$ cat src/rtl/vga_scan_ctrl.sv
// vga_scan_ctrl: 640x480@60 VGA timing generator and pixel output stage.
// Issues x/y scan coordinates to the overlay layers and drives the VGA pins.
//
// Ports:
//   clk         system clock (CLK_DIV clks per pixel)
//   rst         asynchronous active-high reset
//   rgb_in      composited pixel {R,G,B} for the current x,y
//   x, y        registered scan position, stable for a whole pixel period
//   video_on    x,y lies inside the visible area
//   pixel_tick  one-clk strobe on the last clk of each pixel period
//   frame_start one-clk strobe on the tick of the last pixel of a frame
//   hs, vs      registered syncs, active low, aligned with vga_r/g/b
//   vga_r/g/b   registered colour, one pixel behind x,y
//
// Build option: define VGA_TEST_PATTERN_EN to replace rgb_in with eight
// vertical colour bars, 80 pixels each.
module vga_scan_ctrl #(
  parameter int CLK_DIV   = 4,
  parameter int H_VISIBLE = 640,
  parameter int H_FRONT   = 16,
  parameter int H_SYNC    = 96,
  parameter int H_BACK    = 48,
  parameter int V_VISIBLE = 480,
  parameter int V_FRONT   = 10,
  parameter int V_SYNC    = 2,
  parameter int V_BACK    = 33
) (
  input  logic        clk,
  input  logic        rst,
  input  logic [11:0] rgb_in,
  output logic [9:0]  x,
  output logic [9:0]  y,
  output logic        video_on,
  output logic        pixel_tick,
  output logic        frame_start,
  output logic        hs,
  output logic        vs,
  output logic [3:0]  vga_r,
  output logic [3:0]  vga_g,
  output logic [3:0]  vga_b
);

  localparam int H_TOTAL = H_VISIBLE + H_FRONT + H_SYNC + H_BACK;
  localparam int V_TOTAL = V_VISIBLE + V_FRONT + V_SYNC + V_BACK;
  localparam int DW      = (CLK_DIV > 2) ? $clog2(CLK_DIV) : 1;

  localparam logic [DW-1:0] DIV_LAST = DW'(CLK_DIV - 1);

  localparam logic [9:0] X_LAST   = 10'(H_TOTAL - 1);
  localparam logic [9:0] Y_LAST   = 10'(V_TOTAL - 1);
  localparam logic [9:0] X_VIS    = 10'(H_VISIBLE);
  localparam logic [9:0] Y_VIS    = 10'(V_VISIBLE);
  localparam logic [9:0] HS_START = 10'(H_VISIBLE + H_FRONT);
  localparam logic [9:0] HS_END   = 10'(H_VISIBLE + H_FRONT + H_SYNC);
  localparam logic [9:0] VS_START = 10'(V_VISIBLE + V_FRONT);
  localparam logic [9:0] VS_END   = 10'(V_VISIBLE + V_FRONT + V_SYNC);

  logic [DW-1:0] div_q, div_d;
  logic [9:0]    x_q, x_d;
  logic [9:0]    y_q, y_d;
  logic [11:0]   rgb_q, rgb_d;
  logic          hs_q, hs_d;
  logic          vs_q, vs_d;

  logic          tick;
  logic          vis;
  logic          x_end;
  logic          y_end;
  logic          hs_raw;
  logic          vs_raw;
  logic [11:0]   pix_src;

  assign tick  = (div_q == DIV_LAST);
  assign x_end = (x_q == X_LAST);
  assign y_end = (y_q == Y_LAST);
  assign vis   = (x_q < X_VIS) && (y_q < Y_VIS);

  assign hs_raw = ~((x_q >= HS_START) && (x_q < HS_END));
  assign vs_raw = ~((y_q >= VS_START) && (y_q < VS_END));

`ifdef VGA_TEST_PATTERN_EN
  logic [2:0] bar;
  logic       unused_rgb;

  assign unused_rgb = ^rgb_in;

  // bar = x/80 as a compare chain, avoiding a divider
  always_comb begin
    bar = 3'd0;
    for (int i = 1; i < 8; i++) begin
      if (x_q >= 10'(80 * i)) begin
        bar = 3'(i);
      end
    end
  end

  always_comb begin
    pix_src = 12'h000;
    unique case (bar)
      3'd0: pix_src = 12'hFFF;
      3'd1: pix_src = 12'hFF0;
      3'd2: pix_src = 12'h0FF;
      3'd3: pix_src = 12'h0F0;
      3'd4: pix_src = 12'hF0F;
      3'd5: pix_src = 12'hF00;
      3'd6: pix_src = 12'h00F;
      3'd7: pix_src = 12'h000;
      default: pix_src = 12'h000;
    endcase
  end
`else
  assign pix_src = rgb_in;
`endif

  always_comb begin
    div_d = tick ? '0 : div_q + 1'b1;
    x_d   = x_q;
    y_d   = y_q;
    if (tick) begin
      if (x_end) begin
        x_d = 10'd0;
        y_d = y_end ? 10'd0 : y_q + 10'd1;
      end else begin
        x_d = x_q + 10'd1;
      end
    end
  end

  // Output stage samples only on the tick clk, so rgb_in may glitch
  // freely during the rest of the pixel period.
  always_comb begin
    rgb_d = rgb_q;
    hs_d  = hs_q;
    vs_d  = vs_q;
    if (tick) begin
      rgb_d = vis ? pix_src : 12'h000;
      hs_d  = hs_raw;
      vs_d  = vs_raw;
    end
  end

  always_ff @(posedge clk or posedge rst) begin
    if (rst) begin
      div_q <= '0;
      x_q   <= 10'd0;
      y_q   <= 10'd0;
      rgb_q <= 12'h000;
      hs_q  <= 1'b1;
      vs_q  <= 1'b1;
    end else begin
      div_q <= div_d;
      x_q   <= x_d;
      y_q   <= y_d;
      rgb_q <= rgb_d;
      hs_q  <= hs_d;
      vs_q  <= vs_d;
    end
  end

  assign x           = x_q;
  assign y           = y_q;
  assign video_on    = vis;
  assign pixel_tick  = tick;
  assign frame_start = tick && x_end && y_end;
  assign hs          = hs_q;
  assign vs          = vs_q;
  assign vga_r       = rgb_q[11:8];
  assign vga_g       = rgb_q[7:4];
  assign vga_b       = rgb_q[3:0];

endmodule

$ cat config.mk
export PLATFORM = ihp-sg13g2
export DESIGN_NAME = vga_scan_ctrl
export DESIGN_NICKNAME = d
export VERILOG_FILES = /design/src/rtl/vga_scan_ctrl.sv
export SDC_FILE = /design/constraint.sdc
export NUM_CORES = 1
export LEC_CHECK = 0
export ABC_AREA = 1
export ABC_CLOCK_PERIOD_IN_PS = 1140
export BUFFER_PORTS_ARGS = -buffer_cell sg13g2_buf_2
export CORE_ASPECT_RATIO = 1.1
export CORE_MARGIN = 22
export CORE_UTILIZATION = 42
export DETAILED_ROUTE_END_ITERATION = 6
export PLACE_DENSITY = 0.67
export SKIP_CTS_REPAIR_TIMING = 1
export SLEW_MARGIN = 20
export SYNTH_ARGS = -nofsm -noshare
export SYNTH_HDL_FRONTEND = slang
export SYNTH_SLANG_ARGS = --single-unit
$ cat constraint.sdc
create_clock -name clk -period 1.14 [get_ports clk]
set_input_delay 0.228 -clock clk [delete_from_list [all_inputs] [get_ports clk]]
set_output_delay 0.228 -clock clk [all_outputs]
set_load 0.02 [all_outputs]
### Word-level counts from Yosys, hierarchy flattened

Cells that the tools add are included.

* multiplexer cells: 4
* equality and inequality tests: 3
* reductions and logical operators: 6
* magnitude comparators: 6
* add/sub/neg operators: 3
* bitwise operators: 2

Operators by type and width (count)
* $add A10 B1 Y10 const B: 2
* $eq A10 B10 Y1 const B: 2
* $lt A10 B10 Y1 const B: 2
* $lt A10 B9 Y1 const B: 2
* $mux W10: 2
* $mux W12: 1
* $ge A10 B10 Y1 const B: 1
* $ge A10 B9 Y1 const B: 1
* $logic_and A1 B1 Y1: 5
* $add A2 B1 Y2 const B: 1
* $eq A2 B2 Y1 const B: 1
* $mux W2: 1
* $not A1 Y1: 2
* $reduce_and A2 Y1: 1

* register bits: 36
* logic and storage cells: 30
* input bits: 14
* output and inout port bits: 37

### Depth between registers and ports, before layout

Gate-level depths: netlist of the first run.

* depth after elaboration: 3
* mapped depth: 7

### Worst setup path after synthesis of the first run

OpenSTA, ideal clock, no wires.

* kind: flip-flop to output port
* start point: reg x_q[2] (netlist: x[2])
* end point: out frame_start
* cell stages (with the launch flop): 7
* data required time: 0.912 ns
* arrival: 0.977 ns
* slack: -0.065 ns
* cells stage by stage: dfrbpq_1 -> inv_1 -> nor3_1 -> nand2_2 -> nor2_1 -> nand2_1 -> nor3_1

* word-level cells in the longest chain between the ends: 3

RTL lines
* start, declared: line 59 `logic [9:0] x_q, x_d;`
* start signal, assigned: line 145 `x_q <= 10'd0;`
* start signal, assigned: line 152 `x_q <= x_d;`
* $eq A10 B10 Y1: line 74 `assign x_end = (x_q == X_LAST);`
* $logic_and A1 B1 Y1 (2 in series): line 164 `assign frame_start = tick && x_end && y_end;`
* end, declared: line 35 `output logic frame_start,`

Every way passes these cells.

### Worst setup path in the final report of the first run

* start point: reg y_q[3] (netlist: y[3])
* end point: out frame_start

* word-level cells in the longest chain between the ends: 2

RTL lines
* start, declared: line 60 `logic [9:0] y_q, y_d;`
* start signal, assigned: line 153 `y_q <= y_d;`
* $eq A10 B10 Y1: line 75 `assign y_end = (y_q == Y_LAST);`
* $logic_and A1 B1 Y1: line 164

Every way passes these cells.

==> metrics.yaml, run 1 <==
setup_violations: 1
grt_pass1_vias: 1605
initial_core_util_pct: 44.11
core.rowCount: 23
reg2reg_slack_ps: 110
nets: 314
path_buf_inv: 1
ant_nets: 0
drcViolationCount: 0
worstPathArrival_ps: 1000
cts-buffers-inserted: 9
syn_inst: 203
synth.area.top_cells: "dfrbpq_1, nand2_1, nand3_1, inv_1, o21ai_1"
worst_slack_ps: -84.76
grt_pass1_wl_um: 10120
hold_depth: 3
area_delta_synth_final_pct: 30.09
max_freq_mhz: 816.5
r2r_end: "y[7]"
crit_path_top_delay_cell: "dfrbpq_1"
root_buffer: "buf_4"
place_congestion: 0.5241
max-clock-path-buffers: 2
drt_wl_total_um: 6770
diodes: 0
worstPathRequired_ps: 910
hpwlAfterDp_um: 5456
numClockSinks: 36
min_period_over_period_pct: 107.4
seq_area_frac_synth_pct: 55.70
status: "complete, but fails checks"
power_density_nw_per_um2: 578.0
chipWidth_um: 126.8
via_per_inst: 5.252
regArea_um2: 1769
path_class: "reg -> out"
io_buffers: 50
wl_per_cell_um: 22.42
synth_top_area_share_pct: 55.70
die-area_um2: 17120
layout-drive-gt1-share_pct: 28.48
clock_latency_ps: 220
drt-initial-drc-count: 78
drv_slew: 0
cp-startpoint: "y[3]"
cap_violations: 0
avgSynthCellArea_um2: 15.60
fin_cells: 302
drv_fanout: 0
yosys_register_bits: 36
groute.usage.overall_pct: 5.562
worstMarginPinSlew_ps: 234.9
grt_max_degree: 9
syn_area_um2: 3166
yosys_warnings: 1
reg2reg_depth: 7
peakVddDrop_mv: 5.034
relSlewSlack_pct: 90.63
min-delay-path-class: "in -> reg"
synth_cell_types: 26
ioPinCount: 51
final_common_cell: "buf_2"
grt_overflow: 0
worstHoldStart: "rgb_in[2]"
whs_endpoint: "rgb_q[2]"
fill_cells: 421
final_cell_mix: "buf_2, inv_1, buf_1"
skew_ps: 6.392
vias: 1586
htreeDepth: 3
syn_nets: 217
core_um2: 7178
die_h_um: 135.1
cp-end-kind: "output port"
antenna_found_initial: 0
setup_tns_ps: -84.76
dr.pass1.iters: 4
leakage_nw: 207.0
crit_chain: "nand2b_1 -> or4_1 -> nor3_2 -> buf_2"
critPathTopFamily: "simple AND/OR/NAND/NOR gates"
tritoncts: "built"
rsz0062_at_grt: "yes"
yosysTopAreaCell: "dfrbpq_1"
worst_hold_slack_ps: 174.2
dp.cells: 280
start_kind: "flop"
finalWorstPathRequiredPeriod_ps: 1225
cp_max_fo: 6
hold_violations: 0
n_tap_cell: 0
failed_checks: "setup timing"
slowest_delay_ps: 250
multi_input_area_um2: 1234
cts.clk_slew.worst_paths_ps: 40
r2r_start: "x[2]"
ys.flop_type: "dfrbpq_1"
[synth_stat cells, types with 2 or more instances]
master    number
dfrbpq_1      36
inv_1         33
nand2_1       33
nand3_1       24
o21ai_1       18
nor2_1        12
xnor2_1        8
nor3_1         7
a21oi_1        6
nor2b_1        6
buf_2          2
nand2_2        2
nand4_1        2
nor2_2         2
[area by class of cell]
type                       count  share of cell area, %
sequential                    36                  42.95
multi-input combinational    130                  29.96
timing repair buffer          89                  18.77
inverter                      34                  4.626
clock buffer                   9                  3.172
clock inverter                 4                 0.5286
[how the worst max path moves through the flow]
stage,endpoint,slack (ps),cells past startpoint
2_1_floorplan,frame_start,7,6
3_3_place_gp,frame_start,90,7
3_5_place_dp,frame_start,40,7
4_1_cts,frame_start,-220,7
5_1_grt,frame_start,-200,7
6_report,frame_start,-80,4
[registers in the layout, indices dropped and copies added, names as in the netlist]
| name | cells |
|---|---|
| div_q | 2 |
| y | 10 |
| x | 10 |
| rgb_q | 12 |
| vs | 1 |
| hs | 1 |
[power by group]
| group | switching (mW) | total [mW] | internal (mW) |
|---|---|---|---|
| Combinational | 0.0446 | 0.0772 | 0.0325 |
| Clock | 0.299 | 0.599 | 0.300 |
| Sequential | 0.00572 | 1.70 | 1.70 |
[metrics by stage]
| step | instance area (µm²) | util [%] | total power, mW | setup WS [ps] |
|---|---|---|---|---|
| 2_1_floorplan | 3173 | - | 1.756 | 7.054 |
| 3_3_place_gp | 3841 | 53.51 | 1.799 | 88.19 |
| 3_5_place_dp | 3841 | 53.51 | 1.801 | 38.28 |
| 4_1_cts | 3993 | 55.64 | 2.405 | -215.1 |
| 5_1_grt | 4119 | 57.38 | 2.458 | -198.4 |
| 6_report | 4119 | 57.38 | 2.381 | -84.76 |
[kinds of logic (layout without fill, tap and decap cells)]
group           after synthesis  count (layout)  share of synthesized area, %
compound gates               25              25                         7.220
xor+xnor                      9               9                         4.126
buf+inv                      37             136                         6.705
flops                        36              36                         55.70
simple gates                 96              96                         26.25
[worst min-delay path: stages]
cell     delay (ps)
buf_2            60
nand3_1          40
o21ai_1          40
[routing by layer]
layer	routed length, µm	share of wire [%]	GRT usage (%)
Metal5	0	0	0
Metal2	3543	52	13.35
Metal3	3185	47	9.388
Metal4	40	0.59	0
No activity file was read; power rests on OpenSTA's default activity.
==> run 2: changes to the inputs <==
CAP_MARGIN = 20   (was not set)
SKIP_CTS_REPAIR_TIMING = not set   (was 1)
==> run 2 against run 1 <==
  * The run still ends with setup timing unresolved
  * Final area rose by 0.75%
  * Maximum frequency up 2.4%
  * Cell count rose by 0.99%
  * Combinational power about the same
  * Utilization is 0.43 points higher
  * Critical path depth is 3 higher
  * Sequential share of layout area decreased by 0.19 points
  * Via count grew 2.4%
  * Non-clock buffer count rose by 3
  * Wire length grew 1.4%
  * Hold slack is essentially flat
  * Critical path type unchanged
  * Largest cell class unchanged
==> metrics.yaml, run 2 (synthesis gave the netlist of run 1 again) <==
largest-register: "rgb_q"
hold_depth: 3  # unchanged
worst_slack_ps: -56.09  # +28.67 ps
initial_core_util_pct: 44.11  # unchanged
worstMarginPinSlew_ps: 237.3  # +2.384 ps
r2r_end: "y[3]"
wl_per_cell_um: 22.51  # +0.44%
drcViolationCount: 0  # unchanged
dr_wl_metal3_um: 3217  # +1.0%
die-area_um2: 17120  # unchanged
route.metal4.wl_um: 76  # +90%
min-delay-path-class: "in -> reg"
rsz0062_at_grt: "yes"
status: "complete, but fails checks"
ioPinCount: 51  # unchanged
fin_cells: 305  # +0.99%
critPathTopFamily: "simple AND/OR/NAND/NOR gates"
grt_overflow: 0  # unchanged
cts-buffers-inserted: 9  # unchanged
p_sw_share_pct: 14.58  # -0.096 points
path_buf_inv: 1  # unchanged
hpwlAfterDp_um: 5456  # unchanged
wl_metal2_um: 3574  # +0.87%
numClockSinks: 36  # unchanged
n_tap_cell: 0  # unchanged
path_class: "reg -> out"
setup_violations: 1  # unchanged
fill_cells: 413  # -1.9%
grt_pass1_wl_um: 10230  # +1.1%
cap_violations: 0  # unchanged
slowest_delay_ps: 200  # -50 ps
crit_path_top_delay_cell: "dfrbpq_2"
failed_checks: "setup timing"
power_density_nw_per_um2: 573.2  # -0.83%
relSlewSlack_pct: 90.54  # -0.095 points
layout-drive-gt1-share_pct: 29.84  # +1.4 points
nets: 317  # +0.96%
p_sw_uw: 346.8  # -0.74%
final_cell_mix: "buf_2, buf_1, inv_1"
max-clock-path-buffers: 2  # unchanged
r2r_start: "x[0]"
worstPathRequired_ps: 910  # about the same
clock_latency_ps: 220  # about the same
crit_chain: "nand2_2 -> nor2_2 -> nand2_2 -> nor2_2 -> nand2_2 -> nor3_2 -> buf_2"
drv_fanout: 0  # unchanged
max_freq_mhz: 836.1  # +2.4%
reg2reg_slack_ps: 110  # about the same
cp-end-kind: "output port"
post-route-cell-area_um2: 4150  # +0.75%
area_delta_synth_final_pct: 31.06
dr.pass1.iters: 4  # unchanged
path_common_cell: "nand2_2"
cp_max_fo: 3  # -3
ant_nets: 0  # unchanged
largest_reg_flops: 12  # unchanged
whs_endpoint: "rgb_q[1]"
drv_slew: 0  # unchanged
p_int_mw: 2.032  # about the same
cts_hold_buf: 0
finalWorstPathRequiredPeriod_ps: 1196  # -28.67 ps
io_buffers: 50  # unchanged
peakVddDrop_mv: 4.987  # -0.94%
skew_ps: 5.928  # -0.4642 ps
leakage_nw: 207.2  # about the same
groute.usage.overall_pct: 5.622  # +0.060 points
die_h_um: 135.1  # unchanged
tritoncts: "built"
via_per_inst: 5.325  # +1.4%
place_congestion: 0.5241  # unchanged
chipWidth_um: 126.8  # unchanged
cts.clk_slew.worst_paths_ps: 40  # about the same
drt_wl_total_um: 6867  # +1.4%
grt_pass1_vias: 1621  # +1.0%
htreeDepth: 3  # unchanged
dpl_cell_area_um2: 3841  # unchanged
antenna_found_initial: 0  # unchanged
worstHoldStart: "rgb_in[1]"
core_um2: 7178  # unchanged
drt-initial-drc-count: 91  # +17%
dp.cells: 280  # unchanged
root_buffer: "buf_4"
power_frac_comb_pct: 3.2  # about the same
worstPathArrival_ps: 970  # -30 ps
seqPwrFrac_pct: 71.7  # about the same
reg2reg_depth: 7  # unchanged
clkPwrFrac_pct: 25.1  # about the same
grt_max_degree: 9  # unchanged
final_common_cell: "buf_2"
start_kind: "flop"
vias: 1624  # +2.4%
diodes: 0  # unchanged
hold_violations: 0  # unchanged
min_period_over_period_pct: 104.9  # -2.5 points
core.rowCount: 23  # unchanged
run 2: cell count changes in the layout (fill, tap and decap cells not counted), sizes merged:
cell,change
buf,+3
run 2: tightest hold or removal path, cell delays in order:
cell	delay [ps]
buf_2	60
nand3_1	40
o21ai_1	40
run 2: metal layers:
layer	global-route usage (%)	part of all wire (%)	vias to the layer above
Metal2	13.63	52	722
Metal3	9.388	47	14
Metal1	-	-	888
Metal4	0	1.1	0
Metal5	0	0	-
run 2: power by group through the flow:
stage | registers, mW | clock network (mW) | logic [mW]
after global routing | 1.70 | 0.670 | 0.0845
after CTS | 1.70 | 0.624 | 0.0793
final | 1.71 | 0.596 | 0.0773
after detailed placement | 1.72 | 0 | 0.0791
after global placement | 1.72 | 0 | 0.0787
after floorplan | 1.73 | 0 | 0.0222
run 2: layout make-up:
cell class              count  area (µm²)  share of cell area, %
inverters                  34       190.5                  4.591
clock inverters             4       21.77                 0.5247
multi-input cells         130        1234                  29.73
clock buffers               9       130.6                  3.148
flip-flops and latches     36        1774                  42.76
repair buffers             92       798.3                  19.24
run 2: how the worst max path moves through the flow:
| stage | endpoint | cells after the start | slack, ps | start |
|---|---|---|---|---|
| finish | frame_start | 7 | -60 | div_q[1] |
| floorplan | frame_start | 6 | 7 | x[2] |
| global placement | frame_start | 7 | 90 | x[2] |
| detailed placement | frame_start | 7 | 40 | x[2] |
| CTS | frame_start | 7 | -110 | div_q[1] |
| global route | frame_start | 7 | -170 | div_q[1] |
run 2: through the flow:
step	hold slack (ps)	setup TNS (ps)	setup WS (ps)	util (%)	power [mW]
floorplan	258.0	0	7.054	-	1.756
global route	145.7	-242.0	-173.4	57.81	2.459
finish	174.1	-56.09	-56.09	57.81	2.379
global placement	269.9	0	88.19	53.51	1.799
CTS	159.2	-116.6	-107.9	56.45	2.407
detailed placement	271.2	0	38.28	53.51	1.801
run 2: what timing repair did:
| action | 4_1_cts | 5_1_grt |
|---|---|---|
| setup buffers | 4 | 9 |
| gates cloned | 0 | 0 |
| setup endpoints to repair | 3 | 8 |
| endpoints found under the hold margin | 0 | 0 |
| resized for setup | 9 | 11 |
| pin swaps | 5 | 6 |
==> run 3: changes to the inputs <==
ABC_AREA = not set   (was 1)
==> run 3 against run 2 <==
  * The run still ends with setup timing unresolved
  * Area after synthesis fell by 2.4%
  * Register-to-register slack got worse by 140 ps
  * Hold slack improved by 2.8 ps
  * First-iteration DRC count fell by 25%
  * Critical path depth fell by 2
  * Cell count fell by 12%
  * Final area fell by 3.7%
  * Sequential power barely moved
  * Clock skew fell by 1.3 ps
  * Largest cell class unchanged
  * Largest power group unchanged
==> metrics.yaml, run 3 <==
tritoncts: "built"
synth.area.top_cells: "dfrbpq_1, xnor2_1, o21ai_1, nand2_1, inv_1"
grt_overflow: 0  # unchanged
drcViolationCount: 0  # unchanged
n_tap_cell: 0  # unchanged
dr.pass1.iters: 4  # unchanged
worstMarginPinSlew_ps: 225.7  # -11.57 ps
cts-buffers-inserted: 9  # unchanged
worstPathArrival_ps: 980  # about the same
yosys_warnings: 1  # unchanged
synth_common_cells: "dfrbpq_1, inv_1, nand2_1, o21ai_1, xnor2_1"
clock_latency_ps: 220  # about the same
rsz0062_at_grt: "yes"
peakVddDrop_mv: 13.35  # +170%
hold_violations: 0  # unchanged
ioPinCount: 51  # unchanged
cp-end-kind: "output port"
syn_inst: 178  # -12%
yosysTopAreaCell: "dfrbpq_1"
seq_area_frac_synth_pct: 57.08  # +1.4 points
max-clock-path-buffers: 2  # unchanged
via_per_inst: 5.357  # +0.61%
drv_fanout: 0  # unchanged
cap_violations: 0  # unchanged
failed_checks: "setup timing"
worst_slack_ps: -66.73  # -10.64 ps
path_class: "reg -> out"
core_um2: 7094  # -1.2%
dpl_cell_area_um2: 3680  # -4.2%
syn_nets: 192  # -12%
min-delay-path-class: "in -> reg"
area_delta_synth_final_pct: 29.36
chipWidth_um: 125.8  # -0.79%
final_common_cell: "buf_2"
synth_mux_area_share_pct: 0.5872  # +0.59 points
cp_max_fo: 2  # -1
hpwlAfterDp_um: 4759  # -13%
htreeDepth: 3  # unchanged
finalWorstPathRequiredPeriod_ps: 1207  # +10.64 ps
min_period_over_period_pct: 105.9  # +0.93 points
setup_violations: 2  # +1
drv_slew: 0  # unchanged
dp.cells: 249  # -11%
antenna_found_initial: 0  # unchanged
fin_cells: 269  # -12%
grt_max_degree: 9  # unchanged
numClockSinks: 36  # unchanged
power_density_nw_per_um2: 594.1  # +3.6%
setup_tns_ps: -98.22  # -42.13 ps
diodes: 0  # unchanged
max_freq_mhz: 828.7  # -0.88%
place_congestion: 0.5197  # -0.84%
synth_xor_xnor_area_share_pct: 7.047  # +2.9 points
synth_top_area_share_pct: 57.08  # +1.4 points
skew_ps: 4.677  # -1.252 ps
start_kind: "flop"
cts.clk_slew.worst_paths_ps: 40  # about the same
root_buffer: "buf_4"
synthSimpleGateAreaFrac_pct: 20.90  # -5.3 points
worstPathRequired_ps: 910  # about the same
relSlewSlack_pct: 91.00  # +0.46 points
leakage_nw: 216.0  # +4.2%
synth_comb_area_leader: "simple AND/OR/NAND/NOR gates"
ys.flop_type: "dfrbpq_1"
synth_cell_types: 29  # +12%
grt_pass1_vias: 1508  # -7.0%
avgSynthCellArea_um2: 17.36  # +11%
largest-register: "rgb_q"
layout-drive-gt1-share_pct: 31.23  # +1.4 points
fill_cells: 398  # -3.6%
synth.most_common_cell: "dfrbpq_1"
largest_reg_flops: 12  # unchanged
drt-initial-drc-count: 68  # -25%
die_h_um: 134.0  # -0.81%
syn_area_um2: 3090  # -2.4%
groute.usage.overall_pct: 5.423  # -0.20 points
synth_compound_area_share_pct: 7.573  # +0.35 points
post-route-cell-area_um2: 3997  # -3.7%
final_cell_mix: "buf_2, dfrbpq_1, buf_1"
yosys_register_bits: 36  # unchanged
grt_pass1_wl_um: 9770  # -4.5%
drt_wl_total_um: 6247  # -9.0%
nets: 281  # -11%
vias: 1441  # -11%
core.rowCount: 23  # unchanged
io_buffers: 50  # unchanged
ant_nets: 0  # unchanged
status: "complete, but fails checks"
wl_per_cell_um: 23.22  # +3.1%
die-area_um2: 16850  # -1.6%
initial_core_util_pct: 43.55  # -0.56 points
power_mw: 2.375  # -0.17%
-- run 3: cell count changes after synthesis, moves of 4 or more --
cell and delta:
nand3_1 -16, nor2_1 -5, nor3_1 -4, nor2b_1 -5, xnor2_1 +4, inv_1 -9, nand2_1 -11, and2_1 +9
nand4_1 +4
-- run 3: final timing paths --
check | startpoint | endpoint | slack [ps] | cells past startpoint
min | rgb_in[3] | rgb_q[3] | 180 | 3
min in group asynchronous | rst | rgb_q[0] | 330 | 3
min reg2reg | y[8] | y[8] | 280 | 1
max | x[1] | frame_start | -70 | 5
max in group asynchronous | rst | rgb_q[8] | 520 | 4
max reg2reg | x[1] | y[8] | -30 | 7
-- run 3: layer usage --
metal | global-route usage (%) | wire [µm] | up-vias
Metal1 | - | - | 796
Metal2 | 14.56 | 3667 | 634
Metal3 | 8.002 | 2531 | 11
Metal4 | 0 | 48 | 0
Metal5 | 0 | 0 | -
-- run 3: kinds of logic after synthesis --
family / count (synthesis)
buffers and inverters: 31
xor gates and xnor gates: 15
muxes: 1
DFF: 36
AOI/OAI and AO/OA: 25
and+or+nand+nor: 70
-- run 3: cell type report --
type	instances	area [µm²]	area share [%]
sequential	36	1776	44.44
clock inverter	4	21.77	0.5447
clock buffer	9	130.6	3.268
timing repair buffer	85	783.8	19.61
multi-input combinational	111	1152	28.82
inverter	24	132.5	3.314
-- run 3: power breakdown --
group	internal (mW)	switching [mW]	total, mW
Combinational	0.0331	0.0465	0.0796
Sequential	1.70	0.00607	1.70
Clock	0.299	0.291	0.590
Total	2.03	0.343	2.37
-- run 3: worst max-delay path, cell delays in order (launching register included) --
cell and delay, ps:
dfrbpq_1 180, and4_2 200, nand4_1 110, buf_2 120, nor2_2 60, buf_8 90
-- run 3: metrics by stage --
stage                     util (%)  worst slack, ps  hold WS (ps)
after CTS                    54.76           -52.93         166.5
after global placement       51.87            35.80         271.6
after floorplan                  -            56.41         266.7
after detailed placement     51.87            32.51         276.1
final                        56.34           -66.73         176.8
after global routing         56.34           -132.2         163.2
-- run 3: timing repair --
| action | 4_1_cts | 5_1_grt |
|---|---|---|
| hold buffers | 0 | 0 |
| setup buffers | 5 | 3 |
| pin swaps | 6 | 7 |
| gates resized for setup | 5 | 17 |
| endpoints found under the setup margin | 2 | 13 |
